<file path="config.mk">
export PLATFORM = asap7
export DESIGN_NAME = mul_pipe
export DESIGN_NICKNAME = d
export VERILOG_FILES = /design/src/rtl/mul_pipe.sv
export SDC_FILE = /design/constraint.sdc
export NUM_CORES = 2
export LEC_CHECK = 0
export BUFFER_PORTS_ARGS = -buffer_cell BUFx2_ASAP7_75t_R
export CAP_MARGIN = 20
export CORE_MARGIN = 1
export CORE_UTILIZATION = 40
export CORNER = BC
export CTS_BUF_LIST = BUFx2_ASAP7_75t_R BUFx4_ASAP7_75t_R BUFx8_ASAP7_75t_R
export DETAILED_ROUTE_END_ITERATION = 7
export PLACE_DENSITY = 0.62
export SLEW_MARGIN = 15
export SYNTH_ARGS = -nofsm -noshare
export SYNTH_HDL_FRONTEND = slang
export SYNTH_SLANG_ARGS = --single-unit
</file>
<file path="constraint.sdc">
# times in ps, capacitances in fF
create_clock -name clk -period 800 [get_ports clk]
set_input_delay 160 -clock clk [delete_from_list [all_inputs] [get_ports clk]]
set_output_delay 160 -clock clk [all_outputs]
set_load 0.5 [all_outputs]
</file>
<file path="src/rtl/mul_pipe.sv">
// mul_pipe: fully pipelined 32x32 multiplier with speculative-tag kill/confirm.
// Ports: clk; reset (async, active-low); issue_valid, ex_src1/2, src1/2_signed,
//   sel_lohi, rrftag, dstval, spectag, specbit (issued op); prmiss, prsuccess,
//   prtag, specfixtag (branch resolution); exrslt, exdst, rrf_we, kill_spec,
//   rslt_valid, inflight (result stage / occupancy).
// Define MUL_DEEP_PIPE_EN for a 4-stage pipe with a partial-product register;
//   default build is 3 stages (operand, multiply, select/output).
module mul_pipe (
   input  logic        clk,
   input  logic        reset,
   input  logic        issue_valid,
   input  logic [31:0] ex_src1,
   input  logic [31:0] ex_src2,
   input  logic        src1_signed,
   input  logic        src2_signed,
   input  logic        sel_lohi,
   input  logic [5:0]  rrftag,
   input  logic        dstval,
   input  logic [4:0]  spectag,
   input  logic        specbit,
   input  logic        prmiss,
   input  logic        prsuccess,
   input  logic [4:0]  prtag,
   input  logic [4:0]  specfixtag,
   output logic [31:0] exrslt,
   output logic [5:0]  exdst,
   output logic        rrf_we,
   output logic        kill_spec,
   output logic        rslt_valid,
   output logic [2:0]  inflight
);

`ifdef MUL_DEEP_PIPE_EN
   localparam int L = 4;
`else
   localparam int L = 3;
`endif

   typedef struct packed {
      logic       valid;
      logic [5:0] rrftag;
      logic       dstval;
      logic [4:0] spectag;
      logic       specbit;
      logic       sel_lohi;
   } tag_t;

   // Branch resolution applied to one op; a miss wins over a success.
   // specbit is forced low on bubbles so kill_spec never fires on one.
   function automatic tag_t resolve(
      input tag_t       t,
      input logic       pm,
      input logic       ps,
      input logic [4:0] pt,
      input logic [4:0] sft
   );
      tag_t r;
      r = t;
      if (pm) begin
         if ((t.spectag & sft) != 5'd0) r.valid = 1'b0;
      end else if (ps) begin
         if (t.spectag == pt) r.specbit = 1'b0;
      end
      r.specbit = r.specbit & r.valid;
      return r;
   endfunction

   tag_t        tag_d [L];
   tag_t        tag_q [L];
   logic [2:0]  inflight_d, inflight_q;

   logic [32:0] a_d, a_q;
   logic [32:0] b_d, b_q;
   logic [63:0] prod_d, prod_q;
   logic [31:0] res_d, res_q;
`ifdef MUL_DEEP_PIPE_EN
   logic [49:0] pplo_d, pplo_q;
   logic [47:0] pphi_d, pphi_q;
`endif

   always_comb begin
      tag_d[0] = resolve(
         tag_t'({issue_valid, rrftag, dstval, spectag, specbit, sel_lohi}),
         prmiss, prsuccess, prtag, specfixtag);
      for (int i = 1; i < L; i++) begin
         tag_d[i] = resolve(tag_q[i-1], prmiss, prsuccess, prtag, specfixtag);
      end
      inflight_d = '0;
      for (int i = 0; i < L; i++) begin
         inflight_d = inflight_d + {2'b00, tag_d[i].valid};
      end
   end

   // Only product bits [63:0] are ever selected, so the datapath
   // is computed modulo 2^64.
   always_comb begin
      a_d = {src1_signed & ex_src1[31], ex_src1};
      b_d = {src2_signed & ex_src2[31], ex_src2};
`ifdef MUL_DEEP_PIPE_EN
      // a * b_lo (b_lo unsigned) plus (a * b_hi) << 16, b_hi signed.
      pplo_d = {{17{a_q[32]}}, a_q} * {34'd0, b_q[15:0]};
      pphi_d = {{15{a_q[32]}}, a_q} * {{31{b_q[32]}}, b_q[32:16]};
      prod_d = {{14{pplo_q[49]}}, pplo_q} + {pphi_q, 16'd0};
`else
      prod_d = {{31{a_q[32]}}, a_q} * {{31{b_q[32]}}, b_q};
`endif
      res_d = tag_q[L-2].sel_lohi ? prod_q[63:32] : prod_q[31:0];
   end

   always_ff @(posedge clk or negedge reset) begin
      if (!reset) begin
         for (int i = 0; i < L; i++) tag_q[i] <= '0;
         inflight_q <= '0;
         a_q        <= '0;
         b_q        <= '0;
         prod_q     <= '0;
         res_q      <= '0;
`ifdef MUL_DEEP_PIPE_EN
         pplo_q     <= '0;
         pphi_q     <= '0;
`endif
      end else begin
         for (int i = 0; i < L; i++) tag_q[i] <= tag_d[i];
         inflight_q <= inflight_d;
         a_q        <= a_d;
         b_q        <= b_d;
         prod_q     <= prod_d;
         res_q      <= res_d;
`ifdef MUL_DEEP_PIPE_EN
         pplo_q     <= pplo_d;
         pphi_q     <= pphi_d;
`endif
      end
   end

   assign rslt_valid = tag_q[L-1].valid;
   assign rrf_we     = rslt_valid & tag_q[L-1].dstval;
   assign kill_spec  = prmiss & tag_q[L-1].specbit;
   assign exdst      = rslt_valid ? tag_q[L-1].rrftag : 6'd0;
   assign exrslt     = rslt_valid ? res_q : 32'd0;
   assign inflight   = inflight_q;

endmodule

</file>
[Word-level counts from Yosys, hierarchy flattened]
Index checks and enable logic that the tools add are counted.
Word-level totals
  bits in registers: 204
  input port bits: 95
  output and inout bits: 44
  word-level logic and storage cells: 58
Cells by class
  add/subtract/negate cells: 2
  reductions and logical operators: 3
  bitwise gates (word level): 10
  multiplexer cells: 18
  eq/ne operators: 3
  $mul: 1
Operator list (number)
  33-bit by 33-bit multiplier with 64-bit output: 1
  32-bit two-way mux: 2
  5-bit AND: 3
  5-bit equality test: 3
  1-bit two-way mux: 15
  5-bit nonzero test: 3
  1-bit AND: 7
  6-bit two-way mux: 1
  2-bit by 1-bit adder with 3-bit output: 1
  1-bit by 1-bit adder with 2-bit output: 1

[Logic depth before layout (Yosys ltp)]
  word-level depth: 6
  depth in mapped cells: 33
  mapped depth without buffers: 29

[Least setup slack after synthesis]
Ideal clock, no wire load.
  kind: register to register
  start point: register a_q[32]
  end point: register prod_q[61]
  stages on the path, launching flop included: 31
  slack: -40.6 ps
  required time: 785.3 ps
  period minus slack after synthesis: 840.6 ps
  library setup time: 14.7 ps
  data arrival time: 825.9 ps
  path buffers: 6
  cell sequence: DFFASRHQNx1 BUFx2 BUFx2 BUFx2 BUFx2 BUFx2 NOR2x1 FAx1 BUFx2 INVx1 FAx1 INVx1 FAx1 INVx1 FAx1 INVx1 FAx1 INVx1 FAx1 INVx1 FAx1 XOR2x2 AND2x2 AND3x1 INVx1 OA211x2 OR3x1 NAND2x1 AO21x1 AO221x1 XOR2x2
On the way
  word-level cells in the longest chain between the ends: 1
RTL lines
  start, declared: line 72  | logic [32:0] a_d, a_q;
  start signal, assigned: line 114  | a_q <= '0;
  start signal, assigned: line 125  | a_q <= a_d;
  33-bit by 33-bit multiplier with 64-bit output: line 105  | prod_d = {{31{a_q[32]}}, a_q} * {{31{b_q[32]}}, b_q};
  via prod_d[61]: line 74  | logic [63:0] prod_d, prod_q;
  end signal, assigned: line 127  | prod_q <= prod_d;
  end, declared: line 74
The timed path passes the listed nets, and every way through them passes these cells.

[Final worst setup path]
  start point: register b_q[4]
  end point: register prod_q[61]
On the way
  word-level cells in the longest chain between the ends: 1
RTL lines
  start, declared: line 73  | logic [32:0] b_d, b_q;
  start signal, assigned: line 115  | b_q <= '0;
  start signal, assigned: line 126  | b_q <= b_d;
  33-bit by 33-bit multiplier with 64-bit output: line 105
  via prod_d[61]: line 74
The timed path passes the listed nets, and every way through them passes these cells.

==> impl_metrics.csv <==
group,metric,value,unit
layout,n_fill_cell,8289,
logic_synthesis,synth_area_leaders,"FAx1 (35%), NOR2x1 (15%), INVx1 (14%), DFFASRHQNx1 (12%), XNOR2x2 (4.8%)",
logic_synthesis,yosys_register_bits,203,
global_route,grt_max_degree,65,
layout,drive_above_1_share,0.213,
floorplan,num_io_pins,139,
logic_synthesis,syn_area,641,um2
hold_path,hp-class,"register to register",
layout,antennaDiodeCount,0,
logic_synthesis,yosys_warnings,1,
critical_path,cp-start-kind,"register",
logic_synthesis,synth_cell_type_count,38,
hold_path,min-delay-start,"tag_d[11]",
layout,nets,7364,
detailed_routing,totalWireLength,14100,um
layout,seq_area,77.0,um2
logic_synthesis,seq_area_frac_synth,0.120,
timing,relSlewSlack,0.406,
place,gp_congestion,0.617,
critical_path,required,854,ps
global_route,grt_pass1_wl,22700,um
detailed_routing,num_vias,42299,
logic_synthesis,synthArstFlopShare,1.00,
timing,worstMarginPinSlew,190,ps
global_route,grt_overflow_total,0,
run_status,status,"finished, final reports clean",
floorplan,core_area,1590,um2
critical_path,cp-startpoint,"b_q[4]",
layout,multi_input_area,455,um2
place,dp_hpwl,12400,um
critical_path,end_kind,"register",
floorplan,die_w,42.0,um
detailed_routing,vias_per_cell,6.44,
timing,final-setup-viol-count,0,
floorplan,rows,147,
place,post-place-ws,-44.8,ps
global_route,grt_usage,0.100,
timing,max_freq,1.29,GHz
clock_network,clock_path_buffers,3,
detailed_routing,avgRoutedWirePerCell,2.14,um
detailed_routing,first_pass_iters,5,
layout,syn2layout_area_growth,7.08,%
timing,layout_setup_ws,22.0,ps
floorplan,initial_core_util,0.404,
timing,hold_viol_final,0,
clock_network,cts_tree,"done",
place,portBuffers,137,
logic_synthesis,synth_top_flop_cell,"DFFASRHQNx1",
critical_path,rr_startpoint,"b_q[4]",
timing,fin_crit,778,ps
logic_synthesis,avgSynthCellArea,0.110,um2
job,drv_cap,0,
clock_network,clock-sinks,203,
logic_synthesis,synthCells,5826,
clock_network,clk_latency,74,ps
timing,finalCritPeriodShare,0.972,
timing,rsz0062_at_grt,"true",
layout,utilization,0.432,
timing,drv_slew,0,
floorplan,dieArea,1770,um2
critical_path,critical_path_arrival,832,ps
detailed_routing,drc,0,
floorplan,die_y,42.0,um
logic_synthesis,synth_top_area_cell,"FAx1",
timing,fin_skew,11.1,ps
clock_network,clk_pin_slew_worst_paths,12,ps
clock_network,cts_made_buffers,28,
clock_network,root_buffer,"BUFx8",
global_route,grt_pass1_vias,41864,
logic_synthesis,yosysTopAreaCellShare,0.345,
detailed_routing,first_iter_violations,1031,
critical_path,path_max_fanout,33,
clock_network,cts_max_level,1,
critical_path,path_class,"register to register",
detailed_routing,ant_nets,0,
critical path, stage by stage (launching register included):
cell and delay [ps]:
DFFASRHQNx1 45, BUFx6f 24, NOR2x1 19, FAx1 47, FAx1 59, FAx1 52
INVx1 18, FAx1 32, INVx1 14, FAx1 46, INVx1 15, FAx1 32
INVx1 15, FAx1 29, INVx1 12, FAx1 77, XOR2x2 42, AND2x2 19
AND2x2 19, AND3x1 20, AND3x1 18, AO21x1 22, AO21x1 23, AO221x1 27
XOR2x2 25
synth_stat cells (12+ instances only):
| master | instances |
|---|---|
| MAJx2 | 116 |
| NAND2x1 | 67 |
| DFFASRHQNx1 | 203 |
| OAI21x1 | 34 |
| BUFx2 | 290 |
| OR3x1 | 37 |
| AND2x2 | 123 |
| XOR2x2 | 156 |
| FAx1 | 1084 |
| OA21x2 | 77 |
| AND3x1 | 34 |
| AOI21x1 | 12 |
| AO21x1 | 48 |
| XNOR2x2 | 193 |
| OA211x2 | 17 |
| NOR2x1 | 1122 |
| INVx1 | 1998 |
| OR2x2 | 155 |
flip-flops by register name (all words and copies together) (netlist names):
| signal | cells |
|---|---|
| a_q | 33 |
| b_q | 33 |
| inflight | 2 |
| prod_q | 64 |
| res_q | 32 |
| rslt_valid | 1 |
| tag_d | 26 |
| tag_q | 12 |
cell usage in the layout, fill, tap and decap left out, types with 6 or more instances in the layout:
cell         synthesis  routed
AND3x1              34      34
BUFx3                0     199
XNOR2x2            193     193
DFFASRHQNx1        203     203
XOR2x2             156     156
BUFx2              290     143
OR3x1               37      37
AO21x1              48      48
AO221x1              8       8
AOI21x1             12      12
AND2x2             123     123
NOR2x1            1122    1119
MAJx2              116     116
TIEHIx1              1     203
OA21x2              77      77
OAI21x1             34      34
OR2x2              155     155
FAx1              1084    1084
OA211x2             17      17
AO22x1               6       6
BUFx6f               2      80
BUFx8                0      30
INVx2                0       6
INVx1             1998    1995
NAND2x1             67      67
cell type report:
| type | count | area share |
|---|---|---|
| clock buffers | 37 | 0.00840 |
| clock inverters | 13 | 0.00259 |
| inverters | 1998 | 0.127 |
| multi-input cells | 3331 | 0.663 |
| flip-flops and latches | 203 | 0.112 |
| well taps | 368 | 0.0156 |
| tie cells | 204 | 0.0130 |
| repair buffers | 419 | 0.0575 |
stage by stage:
stage               instances  TNS (ps)  hold WS, ps  cell area (um2)
finish                   6573         0         28.6              686
global route             6573     -5.89         30.6              686
CTS                      6508    -0.258         28.9              680
detailed placement       6448      -264         31.3              671
global placement         6448      -210         31.0              671
floorplan                6028         0         30.8              650
final timing paths:
check                                   to  slack, ps  cells past startpoint
max in group asynchronous           a_q[5]        579                      2
worst min register to register   tag_q[11]         29                      1
worst max register to register  prod_q[61]         22                     24
worst max-delay path            prod_q[61]         22                     24
worst min-delay path             tag_q[11]         29                      1
min in group asynchronous          b_q[30]        107                      1
logic make-up (layout without fill, tap and decap cells):
group,after synthesis,after routing,synth area share
XOR/XNOR,353,353,0.0885
AO/OA/AOI/OAI,226,226,0.0396
AND/OR/NAND/NOR,1552,1552,0.213
buffers and inverters,2290,2467,0.170
other,2,204,0.000137
flip-flops,203,203,0.120
adder cells (fa/ha/maj),1200,1200,0.369
what timing repair did:
| action | CTS | global route |
|---|---|---|
| hold buffers | 0 | 0 |
| setup buffers | 10 | 66 |
| endpoints found under the hold margin | 0 | 0 |
| pin swaps | 5 | 40 |
| gates resized for setup | 0 | 6 |
| endpoints found under the setup margin | 14 | 16 |
metal layers:
metal | track usage | wire length [um]
M5 | 0.0121 | 264
M6 | 0 | 0
M2 | 0.239 | 4900
M7 | 0 | 0
M4 | 0.0252 | 1640
M3 | 0.210 | 7300
Power is left out: the tool's default activity adds up to more than one toggle a clock period on the data nets, which glitch-free logic cannot reach.
